===== config.mk =====
export PLATFORM = asap7
export DESIGN_NAME = usr_sequencer_flat
export DESIGN_NICKNAME = d
export VERILOG_FILES = /design/src/rtl/usr_sequencer_if.sv /design/src/rtl/usr_sequencer.sv /design/src/flat_wrapper.sv
export SDC_FILE = /design/constraint.sdc
export NUM_CORES = 1
export LEC_CHECK = 0
export ABC_AREA = 1
export BUFFER_PORTS_ARGS = -buffer_cell BUFx2_ASAP7_75t_R
export CORE_MARGIN = 1.2
export CORE_UTILIZATION = 35
export CORNER = WC
export DETAILED_ROUTE_END_ITERATION = 8
export GPL_TIMING_DRIVEN = 0
export PLACE_DENSITY = 0.65
export SYNTH_ARGS = -nofsm -noshare
export SYNTH_HDL_FRONTEND = slang
export SYNTH_SLANG_ARGS = --single-unit

===== constraint.sdc =====
# times in ps, capacitances in fF
create_clock -name clk -period 570 [get_ports clk]
set_input_delay 57 -clock clk [delete_from_list [all_inputs] [get_ports clk]]
set_output_delay 57 -clock clk [all_outputs]
set_load 0.5 [all_outputs]

===== src/rtl/usr_sequencer_if.sv =====
// Command/response channel between a word-level requester and usr_sequencer.
// Both channels use valid/ready handshakes; a beat transfers on valid & ready.
// master = requester side, slave = sequencer side.
interface usr_sequencer_if #(
    parameter int WIDTH = 4
);
    logic             cmd_valid;
    logic             cmd_ready;
    logic [1:0]       cmd_op;
    logic [WIDTH-1:0] cmd_data;
    logic             rsp_valid;
    logic             rsp_ready;
    logic [WIDTH-1:0] rsp_data;

    modport master (
        output cmd_valid, cmd_op, cmd_data, rsp_ready,
        input  cmd_ready, rsp_valid, rsp_data
    );

    modport slave (
        input  cmd_valid, cmd_op, cmd_data, rsp_ready,
        output cmd_ready, rsp_valid, rsp_data
    );
endinterface


===== src/rtl/usr_sequencer.sv =====
// Purpose: turns one command into a WIDTH-bit serialize/deserialize sequence on a universal shift register.
// Latency: rsp_valid WIDTH+2 cycles after accept for TX, WIDTH+1 for RX; one command in flight.
// Backpressure: cmd_ready only in IDLE; DONE holds until rsp_ready. Optional USR_SEQ_STALL_EN adds ser_stall to freeze SHIFT.
module usr_sequencer #(
    parameter int WIDTH = 4,
    parameter int CNT_W = $clog2(WIDTH) + 1
) (
    input  logic             clk,
    input  logic             rst,
    usr_sequencer_if.slave   req,
    output logic             ser_out,
    output logic             ser_out_valid,
    input  logic             ser_in,
    output logic             ser_in_ready,
    output logic             busy,
    output logic [1:0]       sr_control,
    output logic [WIDTH-1:0] sr_data_in,
    output logic             sr_si_left,
    output logic             sr_si_right,
    input  logic [WIDTH-1:0] sr_q
`ifdef USR_SEQ_STALL_EN
    ,
    input  logic             ser_stall
`endif
);

    typedef enum logic [1:0] {IDLE, LOAD, SHIFT, DONE} state_t;

    // Shift register control encodings
    localparam logic [1:0] SR_HOLD = 2'b00;
    localparam logic [1:0] SR_SHR  = 2'b01;  // {si_left, q[W-1:1]}
    localparam logic [1:0] SR_SHL  = 2'b10;  // {q[W-2:0], si_right}
    localparam logic [1:0] SR_LOAD = 2'b11;

    localparam logic [CNT_W-1:0] LAST_BIT = CNT_W'(WIDTH - 1);

    state_t           state_q;
    logic [1:0]       op_q;
    logic [WIDTH-1:0] data_q;
    logic [CNT_W-1:0] bit_cnt_q;

    logic stall;
    logic shift_right;

`ifdef USR_SEQ_STALL_EN
    assign stall = ser_stall;
`else
    assign stall = 1'b0;
`endif

    // TX_LSB (00) and RX_LSB (11) shift towards the LSB; the MSB ops shift towards the MSB.
    assign shift_right = ~(op_q[1] ^ op_q[0]);

    // Sequencer state, latched command and bit counter
    always_ff @(posedge clk or posedge rst) begin
        if (rst) begin
            state_q   <= IDLE;
            op_q      <= '0;
            data_q    <= '0;
            bit_cnt_q <= '0;
        end else begin
            case (state_q)
                IDLE: begin
                    if (req.cmd_valid) begin
                        op_q      <= req.cmd_op;
                        data_q    <= req.cmd_data;
                        bit_cnt_q <= '0;
                        // RX needs no preload: the received bits overwrite the register.
                        state_q   <= req.cmd_op[1] ? SHIFT : LOAD;
                    end
                end
                LOAD: begin
                    state_q <= SHIFT;
                end
                SHIFT: begin
                    if (!stall) begin
                        if (bit_cnt_q == LAST_BIT) begin
                            bit_cnt_q <= '0;
                            state_q   <= DONE;
                        end else begin
                            bit_cnt_q <= bit_cnt_q + 1'b1;
                        end
                    end
                end
                DONE: begin
                    if (req.rsp_ready) begin
                        state_q <= IDLE;
                    end
                end
                default: state_q <= IDLE;
            endcase
        end
    end

    // Output decode from state and latched op; unused serial-in pins stay 0
    always_comb begin
        req.cmd_ready = (state_q == IDLE);
        req.rsp_valid = (state_q == DONE);
        req.rsp_data  = (state_q == DONE) ? sr_q : '0;
        busy          = (state_q != IDLE);
        sr_control    = SR_HOLD;
        sr_data_in    = '0;
        sr_si_left    = 1'b0;
        sr_si_right   = 1'b0;
        ser_out       = 1'b0;
        ser_out_valid = 1'b0;
        ser_in_ready  = 1'b0;
        case (state_q)
            LOAD: begin
                sr_control = SR_LOAD;
                sr_data_in = data_q;
            end
            SHIFT: begin
                if (!stall) begin
                    sr_control = shift_right ? SR_SHR : SR_SHL;
                    if (op_q[1]) begin
                        ser_in_ready = 1'b1;
                        if (shift_right) begin
                            sr_si_left = ser_in;
                        end else begin
                            sr_si_right = ser_in;
                        end
                    end else begin
                        ser_out_valid = 1'b1;
                        ser_out       = shift_right ? sr_q[0] : sr_q[WIDTH-1];
                    end
                end
            end
            default: ;
        endcase
    end

endmodule


===== src/flat_wrapper.sv =====
// flat-port wrapper written by rule: the top's interface ports become plain ports
module usr_sequencer_flat 
#(
    parameter int WIDTH = 4,
    parameter int CNT_W = $clog2(WIDTH) + 1
)
  (clk, rst, ser_out, ser_out_valid, ser_in, ser_in_ready, busy, sr_control, sr_data_in, sr_si_left, sr_si_right, sr_q, req_cmd_valid, req_cmd_op, req_cmd_data, req_rsp_ready, req_cmd_ready, req_rsp_valid, req_rsp_data);
  usr_sequencer_if #(.WIDTH(WIDTH)) req_i ();
  input  logic clk;
  input  logic rst;
  output logic ser_out;
  output logic ser_out_valid;
  input  logic ser_in;
  output logic ser_in_ready;
  output logic busy;
  output logic [1:0] sr_control;
  output logic [WIDTH-1:0] sr_data_in;
  output logic sr_si_left;
  output logic sr_si_right;
  input  logic [WIDTH-1:0] sr_q;
  input wire logic [$bits(req_i.cmd_valid)-1:0] req_cmd_valid;
  input wire logic [$bits(req_i.cmd_op)-1:0] req_cmd_op;
  input wire logic [$bits(req_i.cmd_data)-1:0] req_cmd_data;
  input wire logic [$bits(req_i.rsp_ready)-1:0] req_rsp_ready;
  output wire logic [$bits(req_i.cmd_ready)-1:0] req_cmd_ready;
  output wire logic [$bits(req_i.rsp_valid)-1:0] req_rsp_valid;
  output wire logic [$bits(req_i.rsp_data)-1:0] req_rsp_data;
  assign req_i.cmd_valid = req_cmd_valid;
  assign req_i.cmd_op = req_cmd_op;
  assign req_i.cmd_data = req_cmd_data;
  assign req_i.rsp_ready = req_rsp_ready;
  assign req_cmd_ready = req_i.cmd_ready;
  assign req_rsp_valid = req_i.rsp_valid;
  assign req_rsp_data = req_i.rsp_data;
  usr_sequencer #(.WIDTH(WIDTH), .CNT_W(CNT_W)) u_core (.clk(clk), .rst(rst), .req(req_i), .ser_out(ser_out), .ser_out_valid(ser_out_valid), .ser_in(ser_in), .ser_in_ready(ser_in_ready), .busy(busy), .sr_control(sr_control), .sr_data_in(sr_data_in), .sr_si_left(sr_si_left), .sr_si_right(sr_si_right), .sr_q(sr_q));
endmodule

==> run_summary.xml, run 1 <==
<?xml version="1.0" encoding="UTF-8"?>
<metrics>
  <group name="sta">
    <metric name="max_clock_freq" unit="MHz">2350</metric>
    <metric name="setup-violations-final" unit="">0</metric>
    <metric name="timing.hold.ws" unit="ps">25.0</metric>
    <metric name="report.final.slew_viol_count" unit="">0</metric>
    <metric name="finalCritPeriodShare" unit="">0.747</metric>
    <metric name="unrepaired_setup_endpoints_after_global_routing" unit="">false</metric>
    <metric name="finalClockSkew" unit="ps">4.75</metric>
    <metric name="tightestPinTransition" unit="ps">143</metric>
    <metric name="timing.final.hold_violations" unit="">0</metric>
    <metric name="sum_of_negative_setup_slack" unit="ps">0</metric>
    <metric name="slew_headroom" unit="">0.553</metric>
    <metric name="finalWorstPathRequiredPeriod" unit="ps">426</metric>
  </group>
  <group name="global_routing">
    <metric name="grt_usage" unit="">0.0435</metric>
    <metric name="grt.overflow.total" unit="">0</metric>
    <metric name="first_global_vias" unit="">816</metric>
    <metric name="global_route_wire_length_before_repair" unit="µm">366</metric>
    <metric name="maximum_number_of_pins_on_one_net_before_global_route_repair" unit="">12</metric>
  </group>
  <group name="job">
    <metric name="cap_violations" unit="">0</metric>
  </group>
  <group name="synthesis">
    <metric name="synthFlopType" unit="">DFFASRHQNx1</metric>
    <metric name="netlist.top_cell.by_area" unit="">DFFASRHQNx1</metric>
    <metric name="postSynthRegisterBits" unit="">11</metric>
    <metric name="synth_cell_types" unit="">21</metric>
    <metric name="synth_area" unit="µm²">11.1</metric>
    <metric name="synth.yosys.seq_area_share" unit="">0.376</metric>
    <metric name="post_synth.cell_area_avg" unit="µm²">0.135</metric>
    <metric name="synth-warning-count" unit="">1</metric>
    <metric name="synth_area_leaders" unit="">DFFASRHQNx1 38%, NAND2x1 7.1%, NOR2x1 6.3%</metric>
    <metric name="synth_top_area_share" unit="">0.376</metric>
    <metric name="synth_common_cells" unit="">11 x DFFASRHQNx1, 11 x INVx1, 9 x NAND2x1</metric>
    <metric name="synthCells" unit="">82</metric>
    <metric name="ys_async_sr_fraction" unit="">1.00</metric>
  </group>
  <group name="die">
    <metric name="ioPinCount" unit="">33</metric>
    <metric name="chipWidth" unit="µm">8.03</metric>
    <metric name="die_height" unit="µm">8.03</metric>
    <metric name="die-area" unit="µm²">64.5</metric>
    <metric name="num_rows" unit="">20</metric>
    <metric name="floorplan.initialDensity" unit="">0.369</metric>
    <metric name="coreArea" unit="µm²">30.0</metric>
  </group>
  <group name="routing">
    <metric name="m2Wirelength" unit="µm">96</metric>
    <metric name="drt-pass1-iter-count" unit="">2</metric>
    <metric name="drt-initial-drc-count" unit="">26</metric>
    <metric name="drc" unit="">0</metric>
    <metric name="m3_length" unit="µm">85</metric>
    <metric name="wire_per_inst" unit="µm">1.26</metric>
    <metric name="number_of_routed_nets_with_antenna_violations" unit="">0</metric>
    <metric name="route.vias.total" unit="">811</metric>
    <metric name="via_density" unit="">4.83</metric>
    <metric name="detailroute.wirelength.m4" unit="µm">17</metric>
    <metric name="routed_wirelength" unit="µm">212</metric>
  </group>
  <group name="layout">
    <metric name="area_of_the_multi_input_gates" unit="µm²">5.72</metric>
    <metric name="final_nets" unit="">144</metric>
    <metric name="layout-area-overhead-vs-synth" unit="%">39.3</metric>
    <metric name="final_layout_size_suffix_gt1_frac" unit="">0.469</metric>
    <metric name="seq_area" unit="µm²">4.17</metric>
    <metric name="antennaDiodeCount" unit="">0</metric>
    <metric name="filler_cell_count" unit="">176</metric>
  </group>
  <group name="critical_path">
    <metric name="crit_chain" unit="">BUFx12f, NAND2x2, INVx1, NAND2x1, AOI211x1, BUFx2</metric>
    <metric name="reg2reg_depth" unit="">6</metric>
    <metric name="critical_path.startpoint_type" unit="">flip-flop</metric>
    <metric name="worstReg2RegEnd" unit="">u_core.data_q[1]$_DFFE_PP0P_</metric>
    <metric name="end_kind" unit="">output pin</metric>
    <metric name="crit-reg2reg-launch" unit="">u_core.state_q[0]$_DFFE_PP0P_</metric>
    <metric name="arrival" unit="ps">369</metric>
    <metric name="cp_data_required_time" unit="ps">513</metric>
    <metric name="cp_max_fo" unit="">7</metric>
    <metric name="rrSetupSlack" unit="ps">267</metric>
    <metric name="critical_path_class" unit="">reg2out</metric>
    <metric name="critical-path-max-stage-delay" unit="ps">107</metric>
    <metric name="critical-path-slowest-cell" unit="">DFFASRHQNx1</metric>
  </group>
  <group name="placement">
    <metric name="buffer_ports.inserted" unit="">32</metric>
    <metric name="place.detailed.hpwl" unit="µm">183</metric>
    <metric name="place_congestion" unit="">0.450</metric>
  </group>
  <group name="hold_path">
    <metric name="hold_path_class" unit="">in2async</metric>
  </group>
  <group name="power_and_ir_drop">
    <metric name="power.share.switching" unit="">0.389</metric>
    <metric name="power.clock.fraction" unit="">0.125</metric>
    <metric name="cellLeakagePower" unit="nW">165</metric>
    <metric name="power.internal" unit="µW">79.4</metric>
    <metric name="vdd.ir_drop.worst" unit="µV">3950</metric>
    <metric name="power.share.combinational" unit="">0.596</metric>
    <metric name="power.net_switching" unit="µW">50.5</metric>
    <metric name="p_per_area" unit="nW/µm²">8420</metric>
    <metric name="power.share.sequential" unit="">0.280</metric>
  </group>
  <group name="cts">
    <metric name="worst_skew_pair.late_latency" unit="ps">60</metric>
    <metric name="ctsLongestPathBuffers" unit="">2</metric>
    <metric name="cts-htree-levels" unit="">1</metric>
    <metric name="clock_sink_count" unit="">11</metric>
    <metric name="cts_resized" unit="">0</metric>
    <metric name="clock_root_cell" unit="">BUFx2</metric>
    <metric name="cts_hold_repair.buffers" unit="">0</metric>
    <metric name="clk_pin_slew_worst_paths" unit="ps">36</metric>
    <metric name="numCtsBuffers" unit="">3</metric>
    <metric name="cts_tree" unit="">done</metric>
    <metric name="post-cts-setup-buffers" unit="">0</metric>
  </group>
  <group name="outcome">
    <metric name="run_status" unit="">finished clean</metric>
  </group>
</metrics>
## power groups by stage
stage	Clock (mW)	Sequential, mW	Combinational, mW
6_report	0.0162	0.0364	0.0775
5_1_grt	0.0172	0.0370	0.0826
4_1_cts	0.0165	0.0365	0.0786
3_5_place_dp	0	0.0370	0.0784
3_3_place_gp	0	0.0368	0.0781
2_1_floorplan	0	0.0363	0.0599
## critical path, delay by kind of cell (launching register included)
kind	cells	cell delay (ps)
and+or+nand+nor	2	68
DFF	1	107
buffers and inverters	3	111
AOI/OAI and AO/OA	1	22
## sequential cells by signal (all words and copies together) (netlist names)
register and count:
u_core.data_q 4, u_core.bit_cnt_q 3, u_core.op_q 2, u_core.state_q 2
## stage by stage
stage	power [mW]	worst slack (ps)	utilization	std cells	instance area (µm²)
final	0.130	144	0.515	168	15.5
after global routing	0.137	123	0.515	168	15.5
after CTS	0.132	141	0.515	168	15.5
after detailed placement	0.115	214	0.500	164	15.0
after global placement	0.115	216	0.500	164	15.0
after floorplan	0.0962	264	-	92	11.5
## logic make-up after synthesis
group | count (synthesis) | synth area share
xor+xnor | 1 | 0.0145
simple gates | 36 | 0.335
flops | 11 | 0.376
compound gates | 17 | 0.166
buf+inv | 16 | 0.105
other cells | 1 | 0.00394
## per-layer routing
layer / up-vias / part of all wire / global-route usage
M1: 334 / - / -
M5: 0 / 0.057 / 0.0203
M2: 413 / 0.45 / 0.104
M7: - / 0 / 0
M4: 14 / 0.080 / 0.0161
M3: 50 / 0.40 / 0.0740
M6: 0 / 0 / 0
## cells in the final DEF, fill, tap and decap left out, types with 2 or more instances in the layout
cell / Yosys / final
AND3x1: 4 / 4
AND2x2: 6 / 6
NAND3x1: 3 / 3
OAI21x1: 4 / 4
NOR2x1: 8 / 8
BUFx6f: 2 / 2
DFFASRHQNx1: 11 / 11
TIEHIx1: 1 / 11
NAND2x2: 3 / 3
AOI21x1: 2 / 2
OA21x2: 6 / 6
AO21x1: 4 / 4
BUFx2: 0 / 35
INVx1: 11 / 11
NAND2x1: 9 / 9
NOR2x2: 2 / 2
## final cells by class
cell class | instances | share of cell area
Buffer | 3 | 0.0358
Tie cell | 11 | 0.0311
Timing Repair Buffer | 32 | 0.151
Inverter | 13 | 0.0396
Tap cell | 40 | 0.0755
Multi-Input combinational cell | 54 | 0.370
Clock buffer | 4 | 0.0274
Sequential cell | 11 | 0.270
## worst max path at each step
| stage | from | depth (start not counted) | end | slack [ps] |
|---|---|---|---|---|
| finish | u_core.state_q[0]$_DFFE_PP0P_ | 6 | ser_out | 144 |
| global route | u_core.state_q[0]$_DFFE_PP0P_ | 6 | ser_out | 123 |
| CTS | u_core.state_q[0]$_DFFE_PP0P_ | 6 | ser_out | 141 |
| detailed placement | u_core.state_q[0]$_DFFE_PP0P_ | 6 | ser_out | 214 |
| global placement | u_core.state_q[0]$_DFFE_PP0P_ | 6 | ser_out | 216 |
| floorplan | u_core.state_q[0]$_DFFE_PP0P_ | 5 | ser_out | 264 |
(Power assumes the default switching activity.)
==> run 2, diff against run 1 <==
- PLACE_DENSITY: 0.65 -> 0.67
- clock period: 570 -> 345 ps (I/O delays scaled with it)
==> run 2 against run 1 <==
  * The run now ends with negative setup slack unresolved
  * Critical endpoint unchanged
  * Via count increased by 8.5%
  * Wire length increased by 13%
  * Hold slack got worse by 19 ps
  * Sequential power increased by 59%
  * Clock-buffer cell count unchanged
  * Highest routed layer unchanged
  * Core utilization increased by 4.8 points
==> run_summary.xml, run 2 (synthesized netlist as in run 1, its figures left out) <==
<?xml version="1.0" encoding="UTF-8"?>
<metrics>
  <group name="layout">
    <metric name="antennaDiodeCount" unit="">0</metric>
    <metric name="area_of_the_multi_input_gates" unit="µm²">5.83</metric>
    <metric name="postLayoutCellArea" unit="µm²">16.9</metric>
    <metric name="utilization_after_layout" unit="">0.563</metric>
    <metric name="largest_register_ff_count" unit="">4</metric>
    <metric name="mostFrequentLayoutCells" unit="">36 x BUFx2, 12 x BUFx3, 11 x DFFASRHQNx1, 11 x TIEHIx1, 10 x INVx1</metric>
    <metric name="final_layout_size_suffix_gt1_frac" unit="">0.545</metric>
    <metric name="most_frequent_standard_cell_in_the_layout_excluding_fill_and_tap_cells" unit="">BUFx2</metric>
    <metric name="final_nets" unit="">159</metric>
    <metric name="seq_area" unit="µm²">4.17</metric>
    <metric name="registers.top_by_ff_count" unit="">u_core.data_q</metric>
    <metric name="filler_cell_count" unit="">176</metric>
    <metric name="layout_top_registers" unit="">u_core.data_q x4, u_core.bit_cnt_q x3</metric>
    <metric name="fin_cells" unit="">183</metric>
    <metric name="layout-area-overhead-vs-synth" unit="%">52.3</metric>
  </group>
  <group name="routing">
    <metric name="wire_per_inst" unit="µm">1.31</metric>
    <metric name="m2Wirelength" unit="µm">97</metric>
    <metric name="number_of_routed_nets_with_antenna_violations" unit="">0</metric>
    <metric name="drt-pass1-iter-count" unit="">2</metric>
    <metric name="drt-initial-drc-count" unit="">26</metric>
    <metric name="via_density" unit="">4.81</metric>
    <metric name="m3_length" unit="µm">105</metric>
    <metric name="drc" unit="">0</metric>
    <metric name="routed_wirelength" unit="µm">239</metric>
    <metric name="route.vias.total" unit="">880</metric>
    <metric name="detailroute.wirelength.m4" unit="µm">25</metric>
  </group>
  <group name="critical_path">
    <metric name="arrival" unit="ps">331</metric>
    <metric name="end_kind" unit="">output pin</metric>
    <metric name="cp_max_fo" unit="">4</metric>
    <metric name="critical_path.startpoint_type" unit="">flip-flop</metric>
    <metric name="critical_path_class" unit="">reg2out</metric>
    <metric name="rrSetupSlack" unit="ps">4</metric>
    <metric name="cp_data_required_time" unit="ps">311</metric>
  </group>
  <group name="sta">
    <metric name="setup-violations-final" unit="">15</metric>
    <metric name="timing.hold.ws" unit="ps">6.36</metric>
    <metric name="sum_of_negative_setup_slack" unit="ps">-109</metric>
    <metric name="report.final.slew_viol_count" unit="">0</metric>
    <metric name="tightestPinTransition" unit="ps">149</metric>
    <metric name="slew_headroom" unit="">0.534</metric>
    <metric name="max_clock_freq" unit="MHz">2740</metric>
    <metric name="timing.final.hold_violations" unit="">0</metric>
    <metric name="unrepaired_setup_endpoints_after_global_routing" unit="">true</metric>
    <metric name="finalClockSkew" unit="ps">3.61</metric>
    <metric name="finalWorstPathRequiredPeriod" unit="ps">366</metric>
    <metric name="finalCritPeriodShare" unit="">1.06</metric>
    <metric name="layout_setup_ws" unit="ps">-20.6</metric>
  </group>
  <group name="global_routing">
    <metric name="global_route_wire_length_before_repair" unit="µm">408</metric>
    <metric name="grt_usage" unit="">0.0484</metric>
    <metric name="grt.overflow.total" unit="">0</metric>
    <metric name="maximum_number_of_pins_on_one_net_before_global_route_repair" unit="">12</metric>
    <metric name="first_global_vias" unit="">929</metric>
  </group>
  <group name="cts">
    <metric name="cts_tree" unit="">done</metric>
    <metric name="clock_sink_count" unit="">11</metric>
    <metric name="clock_root_cell" unit="">BUFx2</metric>
    <metric name="numCtsBuffers" unit="">3</metric>
    <metric name="cts-htree-levels" unit="">1</metric>
    <metric name="ctsLongestPathBuffers" unit="">2</metric>
    <metric name="worst_skew_pair.late_latency" unit="ps">58</metric>
    <metric name="clk_pin_slew_worst_paths" unit="ps">31</metric>
  </group>
  <group name="placement">
    <metric name="buffer_ports.inserted" unit="">32</metric>
    <metric name="place_congestion" unit="">0.453</metric>
    <metric name="dpl_cell_area" unit="µm²">15.0</metric>
    <metric name="detailedPlace.worstSlack" unit="ps">11.5</metric>
    <metric name="placed_cells_incl_taps" unit="">164</metric>
    <metric name="place.detailed.hpwl" unit="µm">185</metric>
  </group>
  <group name="hold_path">
    <metric name="hold_path_class" unit="">in2reg</metric>
  </group>
  <group name="die">
    <metric name="coreArea" unit="µm²">30.0</metric>
    <metric name="chipWidth" unit="µm">8.03</metric>
    <metric name="die_height" unit="µm">8.03</metric>
    <metric name="die-area" unit="µm²">64.5</metric>
    <metric name="num_rows" unit="">20</metric>
    <metric name="floorplan.initialDensity" unit="">0.369</metric>
    <metric name="ioPinCount" unit="">33</metric>
  </group>
  <group name="power_and_ir_drop">
    <metric name="p_per_area" unit="nW/µm²">14000</metric>
    <metric name="power.total" unit="µW">237</metric>
    <metric name="vdd.ir_drop.worst" unit="µV">7120</metric>
    <metric name="cellLeakagePower" unit="nW">196</metric>
  </group>
  <group name="job">
    <metric name="cap_violations" unit="">0</metric>
  </group>
  <group name="outcome">
    <metric name="run_status" unit="">finished, violations left</metric>
    <metric name="failed_checks" unit="">negative setup slack</metric>
  </group>
</metrics>
run 2: changes by cell type in the layout (fill, tap and decap cells not counted), moves of 2 or more:
cell / before / now
NAND2x1: 9 / 7
BUFx3: 0 / 12
NAND2x2: 3 / 5
BUFx6f: 2 / 4
run 2: repair_timing:
| action | CTS | global route |
|---|---|---|
| hold buffers | 0 | 1 |
| pin swaps | 5 | 5 |
| setup buffers | 11 | 3 |
| gates resized for setup | 8 | 8 |
| setup endpoints to repair | 11 | 17 |
| endpoints found under the hold margin | 0 | 1 |
run 2: power by group:
group | switching, mW | leakage (nW) | internal, mW
registers | 0.0102 | 27.5 | 0.0477
clock network | 0.00955 | 3.77 | 0.00912
logic | 0.0712 | 165 | 0.0886
run 2: worst paths after layout:
check | startpoint | endpoint | cells after the start
min in group asynchronous | rst | u_core.data_q[2]$_DFFE_PP0P_ | 2
max in group asynchronous | rst | u_core.state_q[0]$_DFFE_PP0P_ | 2
worst max-delay path | u_core.state_q[0]$_DFFE_PP0P_ | ser_out | 6
worst min register to register | u_core.data_q[2]$_DFFE_PP0P_ | u_core.data_q[2]$_DFFE_PP0P_ | 2
worst min-delay path | req_cmd_data[3] | u_core.data_q[3]$_DFFE_PP0P_ | 2
worst max register to register | u_core.state_q[1]$_DFFE_PP0P_ | u_core.state_q[1]$_DFFE_PP0P_ | 8
run 2: critical path, stage by stage (launching register included):
cell and delay (ps):
DFFASRHQNx1 97, BUFx12 48, NAND2x2 29, INVx2 24, NAND2x2 23, AOI211x1 17
BUFx3 33
run 2: final cells by class:
type,count,area share
Timing Repair Buffer,47,0.224
Tie cell,11,0.0285
Sequential cell,11,0.247
Clock buffer,4,0.0173
Multi-Input combinational cell,54,0.345
Tap cell,40,0.0690
Buffer,3,0.0311
Inverter,13,0.0380
run 2: per-layer routing:
layer  vias up  share of wire  global-route usage
M4          13           0.10              0.0205
M2         454           0.41               0.109
M7           -              0                   0
M3          49           0.44              0.0859
M5           0          0.046              0.0235
M6           0              0                   0
M1         364              -                   -
==> run 3, diff against run 2 <==
- HOLD_SLACK_MARGIN: unset -> 8.0
- SKIP_CTS_REPAIR_TIMING: unset -> 1
==> run 3 against run 2 <==
  * The flow still finishes with violations (negative setup slack)
  * Non-clock buffer count up 8
  * Die area unchanged
  * Total power rose by 0.22%
==> run_summary.xml, run 3 (synthesized netlist as in run 1, its figures left out) <==
<?xml version="1.0" encoding="UTF-8"?>
<metrics>
  <group name="layout">
    <metric name="seq_area" unit="µm²">4.17</metric>
    <metric name="largest_register_ff_count" unit="">4</metric>
    <metric name="antennaDiodeCount" unit="">0</metric>
    <metric name="mostFrequentLayoutCells" unit="">50 x BUFx2, 11 x DFFASRHQNx1, 11 x TIEHIx1</metric>
    <metric name="area_of_the_multi_input_gates" unit="µm²">5.83</metric>
    <metric name="utilization_after_layout" unit="">0.576</metric>
    <metric name="layout_top_registers" unit="">u_core.data_q x4, u_core.bit_cnt_q x3</metric>
    <metric name="layout-area-overhead-vs-synth" unit="%">56.0</metric>
    <metric name="filler_cell_count" unit="">174</metric>
    <metric name="final_layout_size_suffix_gt1_frac" unit="">0.570</metric>
    <metric name="fin_cells" unit="">191</metric>
    <metric name="most_frequent_standard_cell_in_the_layout_excluding_fill_and_tap_cells" unit="">BUFx2</metric>
    <metric name="final_nets" unit="">167</metric>
    <metric name="registers.top_by_ff_count" unit="">u_core.data_q</metric>
  </group>
  <group name="placement">
    <metric name="place_congestion" unit="">0.453</metric>
    <metric name="placed_cells_incl_taps" unit="">164</metric>
    <metric name="detailedPlace.worstSlack" unit="ps">11.5</metric>
    <metric name="place.detailed.hpwl" unit="µm">185</metric>
    <metric name="buffer_ports.inserted" unit="">32</metric>
  </group>
  <group name="cts">
    <metric name="clk_pin_slew_worst_paths" unit="ps">31</metric>
    <metric name="ctsLongestPathBuffers" unit="">2</metric>
    <metric name="numCtsBuffers" unit="">3</metric>
    <metric name="cts-htree-levels" unit="">1</metric>
    <metric name="clock_root_cell" unit="">BUFx2</metric>
    <metric name="worst_skew_pair.late_latency" unit="ps">59</metric>
    <metric name="cts_tree" unit="">done</metric>
    <metric name="clock_sink_count" unit="">11</metric>
  </group>
  <group name="global_routing">
    <metric name="first_global_vias" unit="">839</metric>
    <metric name="global_route_wire_length_before_repair" unit="µm">376</metric>
    <metric name="grt.overflow.total" unit="">0</metric>
    <metric name="maximum_number_of_pins_on_one_net_before_global_route_repair" unit="">12</metric>
    <metric name="grt_usage" unit="">0.0449</metric>
  </group>
  <group name="critical_path">
    <metric name="critical_path.startpoint_type" unit="">flip-flop</metric>
    <metric name="arrival" unit="ps">330</metric>
    <metric name="critPathCapture" unit="">ser_out</metric>
    <metric name="reg2reg_depth" unit="">8</metric>
    <metric name="end_kind" unit="">output pin</metric>
    <metric name="cp_max_fo" unit="">6</metric>
    <metric name="worstReg2RegEnd" unit="">u_core.state_q[1]$_DFFE_PP0P_</metric>
    <metric name="crit-reg2reg-launch" unit="">u_core.state_q[0]$_DFFE_PP0P_</metric>
    <metric name="rrSetupSlack" unit="ps">2</metric>
    <metric name="critical_path_class" unit="">reg2out</metric>
    <metric name="cp_data_required_time" unit="ps">311</metric>
    <metric name="startpoint" unit="">u_core.state_q[0]$_DFFE_PP0P_</metric>
  </group>
  <group name="power_and_ir_drop">
    <metric name="p_per_area" unit="nW/µm²">13700</metric>
    <metric name="cellLeakagePower" unit="nW">196</metric>
    <metric name="vdd.ir_drop.worst" unit="µV">7190</metric>
    <metric name="power.total" unit="µW">237</metric>
  </group>
  <group name="sta">
    <metric name="layout_setup_ws" unit="ps">-19.8</metric>
    <metric name="timing.final.hold_violations" unit="">0</metric>
    <metric name="setup-violations-final" unit="">14</metric>
    <metric name="finalClockSkew" unit="ps">3.72</metric>
    <metric name="slew_headroom" unit="">0.536</metric>
    <metric name="finalWorstPathRequiredPeriod" unit="ps">365</metric>
    <metric name="unrepaired_setup_endpoints_after_global_routing" unit="">true</metric>
    <metric name="tightestPinTransition" unit="ps">148</metric>
    <metric name="sum_of_negative_setup_slack" unit="ps">-169</metric>
    <metric name="finalCritPeriodShare" unit="">1.06</metric>
    <metric name="max_clock_freq" unit="MHz">2740</metric>
    <metric name="report.final.slew_viol_count" unit="">0</metric>
  </group>
  <group name="routing">
    <metric name="routed_wirelength" unit="µm">246</metric>
    <metric name="drt-pass1-iter-count" unit="">2</metric>
    <metric name="number_of_routed_nets_with_antenna_violations" unit="">0</metric>
    <metric name="route.vias.total" unit="">928</metric>
    <metric name="drc" unit="">0</metric>
    <metric name="via_density" unit="">4.86</metric>
    <metric name="wire_per_inst" unit="µm">1.29</metric>
    <metric name="drt-initial-drc-count" unit="">25</metric>
  </group>
  <group name="die">
    <metric name="ioPinCount" unit="">33</metric>
    <metric name="chipWidth" unit="µm">8.03</metric>
    <metric name="die_height" unit="µm">8.03</metric>
    <metric name="coreArea" unit="µm²">30.0</metric>
    <metric name="floorplan.initialDensity" unit="">0.369</metric>
    <metric name="die-area" unit="µm²">64.5</metric>
    <metric name="num_rows" unit="">20</metric>
  </group>
  <group name="job">
    <metric name="cap_violations" unit="">0</metric>
  </group>
  <group name="outcome">
    <metric name="run_status" unit="">finished, violations left</metric>
    <metric name="failed_checks" unit="">negative setup slack</metric>
  </group>
  <group name="hold_path">
    <metric name="hold_path_class" unit="">in2reg</metric>
  </group>
</metrics>
==> run 3: through the flow <==
| stage | hold WS [ps] | cell area, µm² |
|---|---|---|
| after floorplan | 42.1 | 11.5 |
| after global placement | 74.9 | 15.0 |
| after detailed placement | 75.2 | 15.0 |
| after CTS | 4.27 | 15.3 |
| after global routing | 15.8 | 17.3 |
| final | 19.3 | 17.3 |
==> run 3: worst min-delay path by stage <==
stage,start,to,slack [ps],cells past startpoint
after CTS,req_cmd_data[3],u_core.data_q[3]$_DFFE_PP0P_,4,2
final,req_rsp_ready,u_core.state_q[0]$_DFFE_PP0P_,19,4
after global routing,req_cmd_op[0],u_core.op_q[0]$_DFFE_PP0P_,16,3
after global placement,req_cmd_data[1],u_core.data_q[1]$_DFFE_PP0P_,75,2
after detailed placement,req_cmd_data[3],u_core.data_q[3]$_DFFE_PP0P_,75,2
after floorplan,rst,u_core.bit_cnt_q[0]$_DFFE_PP0P_,42,1
==> run 3: power breakdown <==
group	leakage (nW)	switching (mW)	internal, mW	total [mW]
sequential	27.5	0.0113	0.0477	0.0591
combinational	165	0.0706	0.0886	0.159
clock	3.77	0.00954	0.00912	0.0187
total	196	0.0915	0.145	0.237
==> run 3: layout make-up <==
| class | count | area share |
|---|---|---|
| multi-input combinational | 54 | 0.337 |
| timing repair buffer | 55 | 0.243 |
| sequential | 11 | 0.241 |
| tap | 40 | 0.0674 |
| inverter | 13 | 0.0371 |
| buffer | 3 | 0.0303 |
| tie | 11 | 0.0278 |
| clock buffer | 4 | 0.0168 |
==> run 3: metal layers <==
| metal | part of all wire | GRT usage | wire length (µm) | up-vias |
|---|---|---|---|---|
| M1 | - | - | - | 380 |
| M2 | 0.41 | 0.101 | 102 | 484 |
| M3 | 0.45 | 0.0769 | 110 | 51 |
| M4 | 0.085 | 0.0198 | 21 | 13 |
| M5 | 0.049 | 0.0235 | 12 | 0 |
| M6 | 0 | 0 | 0 | 0 |
| M7 | 0 | 0 | 0 | - |
==> run 3: worst max-delay path, cell delays in order (launching register included) <==
cell         delay, ps
DFFASRHQNx1         96
BUFx12              49
NAND2x2             28
INVx2               24
NAND2x2             23
AOI211x1            17
BUFx3               33
